===== config.mk =====
export PLATFORM = ihp-sg13g2
export DESIGN_NAME = intr_arbiter
export DESIGN_NICKNAME = d
export VERILOG_FILES = /design/src/rtl/intr_arbiter.sv
export SDC_FILE = /design/constraint.sdc
export NUM_CORES = 1
export LEC_CHECK = 0
export ABC_AREA = 1
export ABC_CLOCK_PERIOD_IN_PS = 1250
export BUFFER_PORTS_ARGS = -buffer_cell sg13g2_buf_2
export CORE_MARGIN = 20
export CORE_UTILIZATION = 43
export CTS_BUF_LIST = sg13g2_buf_2
export DETAILED_ROUTE_END_ITERATION = 6
export PLACE_DENSITY = 0.81
export SLEW_MARGIN = 20
export SYNTH_ARGS = -nofsm -noshare
export SYNTH_HDL_FRONTEND = slang
export SYNTH_SLANG_ARGS = --single-unit

===== constraint.sdc =====
create_clock -name clk -period 1.25 [get_ports clk]
set_input_delay 0.125 -clock clk [delete_from_list [all_inputs] [get_ports clk]]
set_output_delay 0.125 -clock clk [all_outputs]
set_load 0.01 [all_outputs]

===== src/rtl/intr_arbiter.sv =====
// intr_arbiter: synchronizes and edge-detects N interrupt lines into a pending
// register, masks them, and runs a single-level request/acknowledge/EOI
// handshake with the CPU control unit. Small register file for the handler.
module intr_arbiter #(
    parameter int N    = 8,
    parameter int ID_W = 5
) (
    input  logic            clk,
    input  logic            rst,
    input  logic [N-1:0]    irq,
    output logic            intr,
    input  logic            inta,
    output logic [ID_W-1:0] intr_id,
    output logic            busy,
    input  logic            we,
    input  logic [1:0]      addr,
    input  logic [31:0]     wdata,
    output logic [31:0]     rdata
);

    typedef enum logic [1:0] {
        IDLE,
        REQ,
        SVC
    } state_t;

    state_t state;
    state_t state_next;

    logic [N-1:0]    s1;
    logic [N-1:0]    s2;
    logic [N-1:0]    s3;
    logic [N-1:0]    rise;
    logic [N-1:0]    mask;
    logic [N-1:0]    pending;
    logic [N-1:0]    pending_next;
    logic [N-1:0]    elig;
    logic [N-1:0]    win_onehot;
    logic [N-1:0]    w1c_clr;
    logic [N-1:0]    clr;
    logic [ID_W-1:0] win_id;
    logic            grant;
    logic            eoi;
    logic            mask_we;
    logic            unused_wdata;

    assign unused_wdata = &{1'b0, wdata};

    assign mask_we = we && (addr == 2'd0);
    assign eoi     = we && (addr == 2'd3);
    assign w1c_clr = (we && (addr == 2'd1)) ? wdata[N-1:0] : '0;

    assign rise       = s2 & ~s3;
    assign elig       = pending & mask;
    assign win_onehot = elig & (~elig + N'(1));
    assign grant      = (state == REQ) && inta && (|elig);

    // A new edge always sets pending, even when software or a grant clears it.
    assign clr          = w1c_clr | (grant ? win_onehot : '0);
    assign pending_next = (pending & ~clr) | rise;

    // Fixed priority: the lowest eligible index wins, so scan downward.
    always_comb begin
        win_id = '0;
        for (int i = N - 1; i >= 0; i--) begin
            if (elig[i]) begin
                win_id = ID_W'(i);
            end
        end
    end

    // Two flops for metastability, a third to find the rising edge.
    always_ff @(posedge clk or posedge rst) begin
        if (rst) begin
            s1 <= '0;
            s2 <= '0;
            s3 <= '0;
        end else begin
            s1 <= irq;
            s2 <= s1;
            s3 <= s2;
        end
    end

    // Mask, pending and the serviced ID, which is latched only on a grant.
    always_ff @(posedge clk or posedge rst) begin
        if (rst) begin
            mask    <= '0;
            pending <= '0;
            intr_id <= '0;
        end else begin
            pending <= pending_next;
            if (mask_we) begin
                mask <= wdata[N-1:0];
            end
            if (grant) begin
                intr_id <= win_id;
            end
        end
    end

    // Handshake state register.
    always_ff @(posedge clk or posedge rst) begin
        if (rst) begin
            state <= IDLE;
        end else begin
            state <= state_next;
        end
    end

    // Request when something is eligible; an ack with nothing eligible is
    // treated as a withdrawal rather than a grant of a stale source.
    always_comb begin
        state_next = state;
        unique case (state)
            IDLE: begin
                if (|elig) begin
                    state_next = REQ;
                end
            end
            REQ: begin
                if (grant) begin
                    state_next = SVC;
                end else if (!(|elig)) begin
                    state_next = IDLE;
                end
            end
            SVC: begin
                if (eoi) begin
                    state_next = IDLE;
                end
            end
            default: state_next = IDLE;
        endcase
    end

    // Handshake outputs come straight from the state flops.
    always_comb begin
        intr = (state == REQ);
        busy = (state == SVC);
    end

    // Register read mux; unused bits and the EOI address read as zero.
    always_comb begin
        rdata = '0;
        case (addr)
            2'd0: rdata[N-1:0] = mask;
            2'd1: rdata[N-1:0] = pending;
            2'd2: begin
                rdata[6]        = busy;
                rdata[ID_W-1:0] = intr_id;
            end
            default: rdata = '0;
        endcase
    end

endmodule

# Word level (Yosys, flattened, before mapping)
# Cells that the tools add are included.
[totals] register_bits=47 latchBits=0 ram_bits=0 mem_bits_ro=0 in_bits=46 out_inout_bits=39 wordCells=53 mem_count=0
[op_classes] add_sub_neg=1 n_mul=0 div_mod_pow=0 n_lt_le_gt_ge=0 eq_ne=8 shifts=0 n_mux=19 bitwise_logic=9 n_reduce_logical=9
[op_table] cell="$and 8x8->8" n=4
[op_table] cell="$mux 5" n=6
[op_table] cell="$not 8->8" n=3
[op_table] cell="$mux 8" n=2
[op_table] cell="$or 8x8->8" n=2
[op_table] cell="$pmux 5 s3" n=1
[op_table] cell="$add 8x1->8 const B" n=1
[op_table] cell="$mux 2" n=4
[op_table] cell="$reduce_or 8->1" n=1
[op_table] cell="$eq 2x2->1 const B" n=3
[op_table] cell="$mux 3" n=2
[op_table] cell="$pmux 2 s3" n=1
[op_table] cell="$logic_and 1x1->1" n=5
[op_table] cell="$eq 2x1->1 const B" n=2
[op_table] cell="$logic_not 2->1" n=2
[op_table] cell="$pmux 1 s2" n=2
[op_table] cell="$ne 3x3->1 const B" n=1
[op_table] cell="$pmux 1 s3" n=1
[op_table] cell="$reduce_and 3->1" n=1
[op_table] cell="$ne 2x1->1 const B" n=1
[op_table] cell="$ne 2x2->1 const B" n=1

# Depth between registers and ports, before layout
# Gate-level depths: netlist of the first run.
[logic_depth] ltp_word=9 mapped_depth=8

# Worst setup path after synthesis of the first run
# OpenSTA, ideal clock, no wires.
[synth_path] path_kind="flip-flop to flip-flop" from="register mask[0]" to="register pending[4]" arrival_time_ns=0.734 t_required_ns=1.126 setup_slack_ns=0.392 stages_incl_launch_ff=7 path_buffers=0 synth_period_minus_slack_ns=0.858 cell_sequence="dfrbpq_1 > nand2_2 > nand2_2 > nor2_2 > nand4_1 > o21ai_1 > nand2_1"
[synth_between] elab_chain_len=9 elab_cells_between_ends=11 cone_classes="add/sub: 1; mux: 1; bitwise: 7; reduce/logical: 2"
[synth_lines] item="from (decl)" line="34" text="logic [N-1:0] mask;"
[synth_lines] item="from (signal assigned)" line="94" text="mask <= wdata[N-1:0];"
[synth_lines] item="$and 8x8->8 (*)" line="54" text="assign elig = pending & mask;"
[synth_lines] item="$not 8->8" line="55" text="assign win_onehot = elig & (~elig + N'(1));"
[synth_lines] item="$add 8x1->8" line="55"
[synth_lines] item="$and 8x8->8" line="55"
[synth_lines] item="$mux 8 (*)" line="59" text="assign clr = w1c_clr | (grant ? win_onehot : '0);"
[synth_lines] item="$or 8x8->8 (*)" line="59"
[synth_lines] item="$not 8->8 (*)" line="60" text="assign pending_next = (pending & ~clr) | rise;"
[synth_lines] item="$and 8x8->8 (*)" line="60"
[synth_lines] item="$or 8x8->8 (*)" line="60"
[synth_lines] item="named net pending_next[4]" line="36" text="logic [N-1:0] pending_next;"
[synth_lines] item="to (signal assigned)" line="92" text="pending <= pending_next;"
[synth_lines] item="to (decl)" line="35" text="logic [N-1:0] pending;"
# The timed path passes the listed nets; every way through them passes the cells marked *.
# A chain may end at the register's enable or synchronous reset.

# Final worst setup path of the first run
[layout_path] from="register mask[4]" to="register pending[6]"
# Same word-level chain as after synthesis.

==> flow_summary_export.csv, run 1 <==
group,metric,value,unit
run_status,outcome,"completed",
timing,rsz0062_at_grt,"false",
timing,drv_fanout,0,
die,initial_core_util,0.4570,
run,cap_violations,0,
die,std_cell_rows,23,
clock_tree,cts_buffer_depth,2,
routing,drcViolationCount,0,
synthesis,yosysTopAreaCellShare,0.6084,
timing,finClkSkew,9.568,ps
synthesis,yosysWarnings,1,
critical_path,worst-path-max-fanout,5,
critical_path,crit_arrival,1230,ps
synthesis,synthCells,213,
synthesis,synth_cell_types,21,
critical_path,end_kind,"register",
routing,wl_per_cell,22.56,um
timing,whs,49.18,ps
critical_path,start_kind,"register",
synthesis,synth.avg_cell_area,17.01,um^2
timing,maxSlewHeadroom,0.8691,
pwr,pwr-share-clk,0.136,
pwr,peakVddDrop,5.754,mV
critical_path,required,1390,ps
pwr,power_switching,0.7042,mW
clock_tree,cts_sinks,45,
layout,fin_nets,327,
synthesis,yosysSeqAreaShare,0.6084,
die,fp.dieArea,17370,um^2
synthesis,netlist_top_cells_area,"dfrbpq_1 61%, nand2_1 6.4%, buf_1 5.2%",
pwr,power_density,759.3,nW/um^2
placed_design,dp_cells,262,
placed_design,place_ws,184.2,ps
die,core_area,7929,um^2
critical_path,crit_type,"register to register",
timing,hold_viol,0,
die,ios,85,
layout,fill_cells,428,
routing,wl_metal4,196,um
pwr,internal-power,2.533,mW
timing,max_freq,0.9222,GHz
grt,grt_overflow_total,0,
grt,grt_pass1_wl,9849,um
placed_design,place_area,4035,um^2
synthesis,syn_area,3623,um^2
timing,fin_crit,1084,ps
timing,worst_slack,165.7,ps
pwr,p_leak,254.6,nW
grt,grt_usage,0.05301,
clock_tree,cts_resized,0,
routing,viasPerCell,5.106,
timing,tightestPinTransition,328.3,ps
timing,setup_viol,0,
synthesis,synth_top_cell_by_area,"dfrbpq_1",
timing,final_max_slew_viol_count,0,
die,nWellTaps,0,
routing,first_iter_violations,76,
clock_tree,insertion_delay,260,ps
layout,area_growth,17.68,%
clock_tree,h-tree-depth,3,
clock_tree,path_clk_slew,70,ps
placed_design,hpwlAfterDp,4973,um
pwr,comb_power_share,0.179,
pwr,swShare,0.2175,
routing,routed_wl,6361,um
clock_tree,tritoncts,"done",
routing,drt-metal2-wl,3419,um
die,die_x,131.8,um
routing,wl_metal3,2745,um
clock_tree,postCtsSetupBuffers,0,
layout,diodes,0,
placed_design,gp_congestion,0.5131,
worst_hold_path,hp-class,"primary input to register",
layout,design_area,4264,um^2
grt,grt_max_degree,9,
layout,fin_cells,282,
layout,drive_above_1_share,0.2163,
routing,vias,1440,
clock_tree,cts_root_buf,"buf_2",
clock_tree,hold_buffers,8,
pwr,seqPwrFrac,0.685,
timing,period_share,0.8675,
timing,finalSetupTns,0,ps
routing,first_pass_iters,4,
grt,grt_pass1_vias,1492,
routing,ant_nets,0,
synthesis,synth-seq-cells,45,
clock_tree,cts_buffers,9,
placed_design,portBuffers,34,
die,die_h,131.8,um
grt,antenna_found_initial,0,
[power groups by stage]
stage	logic (mW)	clock network (mW)	registers [mW]
after floorplan	0.381	0	2.24
after global placement	0.543	0	2.24
after detailed placement	0.557	0	2.25
after CTS	0.580	0.464	2.22
after global routing	0.649	0.521	2.23
final	0.579	0.440	2.22
[registers in the layout (all words and copies together), names as in the netlist]
signal   flops
intr_id      3
mask         8
pending      8
s1           8
s2           8
s3           8
state        2
[routing by layer]
metal | vias up | global-route usage | share of wire
Metal5 | - | 0 | 0
Metal4 | 0 | 0 | 0.031
Metal3 | 31 | 0.08384 | 0.43
Metal2 | 606 | 0.1344 | 0.54
Metal1 | 803 | - | -
[cells by family (layout without fill, tap and decap cells)]
kind of cell | Yosys count | count (layout) | synth area share
buf+inv | 52 | 96 | 0.09614
flops | 45 | 45 | 0.6084
mux | 6 | 6 | 0.03005
simple gates | 77 | 77 | 0.1833
other cells | 1 | 26 | 0.002003
compound gates | 32 | 32 | 0.08012
[Yosys cell counts]
library cell	number
a21oi_1	14
buf_1	26
buf_2	2
buf_4	1
dfrbpq_1	45
inv_1	22
inv_2	1
mux2_1	6
nand2_1	32
nand2_2	9
nand2b_1	9
nand3_1	10
nand3b_1	1
nand4_1	3
nor2_1	7
nor2_2	2
nor2b_1	1
nor2b_2	1
o21ai_1	18
or2_2	2
tielo	1
[placed cells by master (no fill, tap or decap), types with 3 or more instances in the layout]
| master | instances |
|---|---|
| buf_2 | 46 |
| nand2b_1 | 9 |
| nand2_2 | 9 |
| nor2_1 | 7 |
| dlygate4sd3_1 | 8 |
| mux2_1 | 6 |
| o21ai_1 | 18 |
| buf_1 | 16 |
| a21oi_1 | 14 |
| nand3_1 | 10 |
| nand4_1 | 3 |
| nand2_1 | 32 |
| tielo | 26 |
| inv_1 | 25 |
| dfrbpq_1 | 45 |
[metrics by stage]
| stage | utilization | total power, mW |
|---|---|---|
| floorplan | - | 2.617 |
| global placement | 0.5089 | 2.786 |
| detailed placement | 0.5089 | 2.807 |
| CTS | 0.5378 | 3.262 |
| global route | 0.5378 | 3.398 |
| finish | 0.5378 | 3.237 |
[critical path, cell delays in order (launching register included)]
cell and delay (ps):
dfrbpq_1 230, nand2_2 60, nand2_1 70, inv_2 50, nand2_1 50, nand4_1 280
o21ai_1 160, nand2_1 70
[area by class of cell]
cell class                      count  area, um^2  area share
Timing Repair Buffer               61       582.4      0.1366
Clock inverter                      3       16.33    0.003830
Tie cell                           26       188.7     0.04426
Inverter                           23       127.0     0.02979
Clock buffer                        9       81.65     0.01915
Multi-Input combinational cell    115        1063      0.2494
Sequential cell                    45        2205      0.5170
[path summary, 6_finish.rpt]
path / start / endpoint / depth (start not counted) / slack [ps]
setup / recovery: mask[4] / pending[6] / 7 / 170
hold / removal: wdata[0] / mask[0] / 3 / 50
setup reg to reg: mask[4] / pending[6] / 7 / 170
hold reg to reg: s1[7] / s2[7] / 0 / 200
max in group asynchronous: rst / pending[1] / 4 / 680
min in group asynchronous: rst / s1[0] / 2 / 160
Note: power is estimated with default switching activity, not from simulation.
==> run 2: changes to the inputs <==
- PLACE_DENSITY: 0.81 -> 0.72
==> run 2 against run 1 <==
Total power fell by 0.62%. Critical endpoint is now pending[2]. Setup slack worse by 3.8 ps. Clock power fell by 2%. Via count decreased by 4.5%. Critical path type unchanged. Flip-flop and latch count stayed put. Core utilization is 0.16 points lower.
==> flow_summary_export.csv, run 2 (synthesis results as in run 1) <==
group,metric,value,unit
routing,viasPerCell,4.946,
timing,fin_crit,1088,ps
critical_path,crit_family,"simple AND/OR/NAND/NOR gates",
placed_design,place_area,4023,um^2
layout,drive_above_1_share,0.2230,
layout,area_growth,17.33,%
routing,drcViolationCount,0,
die,nWellTaps,0,
die,fp.dieArea,17370,um^2
pwr,swShare,0.2136,
clock_tree,tritoncts,"done",
routing,wl_per_cell,22.31,um
worst_hold_path,min_from,"wdata[4]",
grt,antenna_found_initial,0,
layout,multi_input_area,1063,um^2
timing,tightestPinTransition,285.6,ps
timing,max_freq,0.9190,GHz
pwr,internal-power,2.530,mW
layout,diodes,0,
die,initial_core_util,0.4570,
placed_design,gp_congestion,0.5170,
grt,grt_pass1_wl,9446,um
run_status,outcome,"completed",
die,die_h,131.8,um
pwr,power_switching,0.6874,mW
layout,design_area,4251,um^2
clock_tree,path_clk_slew,70,ps
grt,grt_max_degree,9,
placed_design,portBuffers,34,
clock_tree,cts_buffer_depth,2,
layout,seq_area,2205,um^2
critical_path,crit_type,"register to register",
layout,fill_cells,442,
pwr,pwr-share-clk,0.134,
timing,drv_fanout,0,
routing,first_pass_iters,4,
layout,layout_commonest_cell,"buf_2",
die,std_cell_rows,23,
critical_path,worst-path-max-fanout,8,
routing,wl_metal4,63,um
critical_path,critPathBufInv,1,
critical_path,slowest_stage,"dfrbpq_1",
routing,routed_wl,6203,um
pwr,seqPwrFrac,0.690,
grt,grt_overflow_total,0,
critical_path,required,1390,ps
routing,first_iter_violations,61,
routing,vias,1375,
grt,grt_pass1_vias,1486,
critical_path,start_kind,"register",
timing,setup_viol,0,
critical_path,max_stage_delay,230,ps
clock_tree,postCtsSetupBuffers,0,
pwr,power_density,756.8,nW/um^2
critical_path,end_kind,"register",
clock_tree,insertion_delay,250,ps
timing,maxSlewHeadroom,0.8861,
pwr,peakVddDrop,4.646,mV
clock_tree,cts_resized,0,
placed_design,hpwlAfterDp,4959,um
timing,worst_slack,161.9,ps
pwr,comb_power_share,0.176,
worst_hold_path,hp-class,"primary input to register",
critical_path,crit_arrival,1230,ps
placed_design,place_ws,183.4,ps
critical_path,worstPathCellList,"nand2_2 -> nand2_2 -> nor2_1 -> nand2_1 -> nand3_1 -> buf_1 -> o21ai_1 -> nand2_1",
critical_path,timing.rr.start,"mask[6]",
routing,wl_metal3,2659,um
clock_tree,hold_buffers,8,
timing,finClkSkew,8.820,ps
die,core_area,7929,um^2
layout,final_core_utilization,0.5362,
routing,ant_nets,0,
clock_tree,h-tree-depth,3,
die,ios,85,
routing,drt-metal2-wl,3479,um
timing,period_share,0.8705,
timing,finalSetupTns,0,ps
timing,final_max_slew_viol_count,0,
layout,fin_nets,323,
critical_path,crit_start,"mask[6]",
pwr,p_leak,253.2,nW
clock_tree,cts_root_buf,"buf_2",
clock_tree,cts_sinks,45,
die,die_x,131.8,um
grt,grt_usage,0.05120,
clock_tree,cts_buffers,9,
timing,hold_viol,0,
pwr,total_power,3.217,mW
layout,layout_common_cells,"46 x buf_2, 45 x dfrbpq_1, 32 x nand2_1",
run,cap_violations,0,
timing,rsz0062_at_grt,"false",
==> run 2: through the flow <==
step | cells | hold slack, ps
floorplan | 238 | 157.2
global placement | 258 | 183.6
detailed placement | 258 | 184.2
CTS | 278 | 44.66
global route | 278 | 19.94
finish | 278 | 53.12
==> run 2: per-layer routing <==
layer,part of all wire,track usage,vias to the layer above
Metal5,0,0,-
Metal4,0.010,0,0
Metal3,0.43,0.08059,20
Metal2,0.56,0.1304,559
Metal1,-,-,796
==> run 2: final cells by class <==
type,count,area share
Clock buffer,9,0.01921
Clock inverter,3,0.003841
Inverter,23,0.02988
Multi-Input combinational cell,115,0.2501
Sequential cell,45,0.5186
Tie cell,26,0.04439
Timing Repair Buffer,57,0.1340
==> run 2: path summary, 6_finish.rpt <==
path                                    to  slack [ps]  cells past startpoint
worst max register to register  pending[2]         160                      8
worst max-delay path            pending[2]         160                      8
max in group asynchronous            s1[1]         760                      3
worst min-delay path               mask[4]          50                      3
min in group asynchronous            s2[5]         210                      2
worst min register to register       s2[6]         190                      0
==> run 2: tightest hold or removal path: cells and delay by family <==
| kind | cells | cell delay [ps] |
|---|---|---|
| compound gates | 1 | 40 |
| buf+inv | 1 | 60 |
| simple gates | 1 | 60 |
==> run 2: power by group through the flow <==
| stage | Combinational [mW] | Clock, mW | Sequential, mW |
|---|---|---|---|
| 2_1_floorplan | 0.381 | 0 | 2.24 |
| 3_3_place_gp | 0.540 | 0 | 2.24 |
| 3_5_place_dp | 0.552 | 0 | 2.25 |
| 4_1_cts | 0.570 | 0.453 | 2.22 |
| 5_1_grt | 0.639 | 0.509 | 2.23 |
| 6_report | 0.566 | 0.432 | 2.22 |
==> run 3: changes to the inputs <==
- CORE_MARGIN: 20 -> unset
==> run 3 against run 2 <==
Core utilization decreased by 0.23 points. Total power up 0.70%. Clock skew hardly changed. Combinational power up 0.7%. Critical endpoint is now intr_id[0]. Largest power group unchanged. Highest routed layer unchanged.
==> flow_summary_export.csv, run 3 (synthesis results as in run 1) <==
group,metric,value,unit
die,ios,85,
grt,busiest_layer,"Metal2",
critical_path,end_kind,"register",
grt,grtUsagemetal3,0.09156,
routing,wl_per_cell,22.42,um
clock_tree,cts_buffer_depth,2,
clock_tree,h-tree-depth,3,
clock_tree,insertion_delay,250,ps
timing,hold_viol,0,
routing,first_pass_iters,4,
critical_path,reg2regPathDepth,9,
routing,first_iter_violations,101,
layout,drive_above_1_share,0.2158,
clock_tree,path_clk_slew,70,ps
die,nWellTaps,0,
placed_design,hpwlAfterDp,4723,um
routing,viasPerCell,5.158,
clock_tree,cts_buffers,9,
die,die_x,126.8,um
clock_tree,cts_sinks,45,
grt,grt_pass1_vias,1600,
critical_path,r2r_end,"intr_id[0]",
die,core_area,7929,um^2
die,std_cell_rows,23,
worst_hold_path,hp-class,"primary input to register",
critical_path,r2r_slack,160,ps
grt,gr-usage-metal2,0.1451,
pwr,p_leak,254.1,nW
routing,vias,1434,
layout,area_growth,16.83,%
timing,setup_viol,0,
placed_design,place_ws,178.5,ps
grt,grt_pass1_wl,10050,um
placed_design,dp_cells,258,
grt,grt_overflow_total,0,
routing,drcViolationCount,0,
timing,finalSetupTns,0,ps
critical_path,start_kind,"register",
routing,wl_metal4,120,um
die,initial_core_util,0.4570,
clock_tree,cts_root_buf,"buf_2",
layout,fin_nets,323,
timing,tightestPinTransition,301.3,ps
run,cap_violations,0,
timing,fin_crit,1092,ps
timing,max_freq,0.9161,GHz
grt,grt_max_degree,9,
timing,rsz0062_at_grt,"false",
clock_tree,cts_resized,0,
critical_path,worst-path-max-fanout,8,
timing,worst_slack,158.4,ps
placed_design,gp_congestion,0.5067,
critical_path,timing.rr.start,"mask[4]",
die,die_h,126.8,um
routing,ant_nets,0,
critical_path,required,1380,ps
timing,final_max_slew_viol_count,0,
layout,fill_cells,446,
routing,wl_metal3,2780,um
layout,final_core_utilization,0.5339,
pwr,power_density,765.4,nW/um^2
timing,finClkSkew,9.243,ps
grt,antenna_found_initial,0,
pwr,peakVddDrop,6.597,mV
die,fp.dieArea,16080,um^2
routing,routed_wl,6232,um
timing,drv_fanout,0,
routing,drt-metal2-wl,3331,um
timing,maxSlewHeadroom,0.8798,
grt,grt_usage,0.05760,
timing,period_share,0.8733,
grt,grt_use_metal4,0,
layout,fin_cells,278,
worst_hold_path,min_from,"wdata[4]",
clock_tree,tritoncts,"done",
critical_path,crit_arrival,1220,ps
worst_hold_path,whs_endpoint,"mask[4]",
placed_design,portBuffers,34,
worst_hold_path,hold_depth,3,
critical_path,crit_type,"register to register",
layout,diodes,0,
run_status,outcome,"completed",
layout,layout_common_cells,"45 x buf_2, 45 x dfrbpq_1, 32 x nand2_1",
-- run 3: cell count changes in the layout (fill, tap and decap cells not counted) --
| cell | before | now |
|---|---|---|
| buf_2 | 46 | 45 |
| buf_8 | 1 | 0 |
| buf_1 | 11 | 13 |
-- run 3: timing repair --
action	CTS	global route
setup buffers	0	0
hold buffers	8	0
endpoints found under the hold margin	8	0
-- run 3: metal layers --
metal	part of all wire	up-vias
Metal3	0.45	25
Metal4	0.019	0
Metal2	0.53	618
Metal1	-	791
Metal5	0	-
-- run 3: critical path, cell delays in order (launching register included) --
cell and delay (ps):
dfrbpq_1 220, nand2_2 40, nand2_1 80, nor2_1 80, nand2_1 100, nand3_1 60, buf_1 170, buf_1 120
nand2_1 60, o21ai_1 40
-- run 3: layout make-up --
class / instances / area (um^2) / share of cell area
Sequential cell: 45 / 2205 / 0.5208
Timing Repair Buffer: 57 / 551.6 / 0.1303
Multi-Input combinational cell: 115 / 1063 / 0.2512
Tie cell: 26 / 188.7 / 0.04458
Clock inverter: 3 / 16.33 / 0.003858
Inverter: 23 / 127.0 / 0.03000
Clock buffer: 9 / 81.65 / 0.01929
-- run 3: worst max-delay path by stage --
| stage | start | slack, ps | to | depth (start not counted) |
|---|---|---|---|---|
| final | mask[4] | 160 | intr_id[0] | 9 |
| after global routing | mask[7] | 10 | intr_id[1] | 9 |
| after CTS | mask[4] | 150 | intr_id[0] | 9 |
| after detailed placement | mask[4] | 180 | intr_id[0] | 9 |
| after global placement | mask[4] | 200 | intr_id[1] | 9 |
| after floorplan | rst | 130 | intr_id[0] | 1 |
-- run 3: report_power, final --
part | internal, mW | switching (mW)
logic | 0.250 | 0.321
registers | 2.13 | 0.0917
clock network | 0.150 | 0.300
-- run 3: through the flow --
| stage | power (mW) | hold WS, ps | instance area [um^2] |
|---|---|---|---|
| after floorplan | 2.617 | 157.2 | 3805 |
| after detailed placement | 2.804 | 184.2 | 4004 |
| after CTS | 3.264 | 40.87 | 4233 |
| final | 3.240 | 57.29 | 4233 |
| after global placement | 2.782 | 183.6 | 4004 |
| after global routing | 3.419 | 19.76 | 4233 |
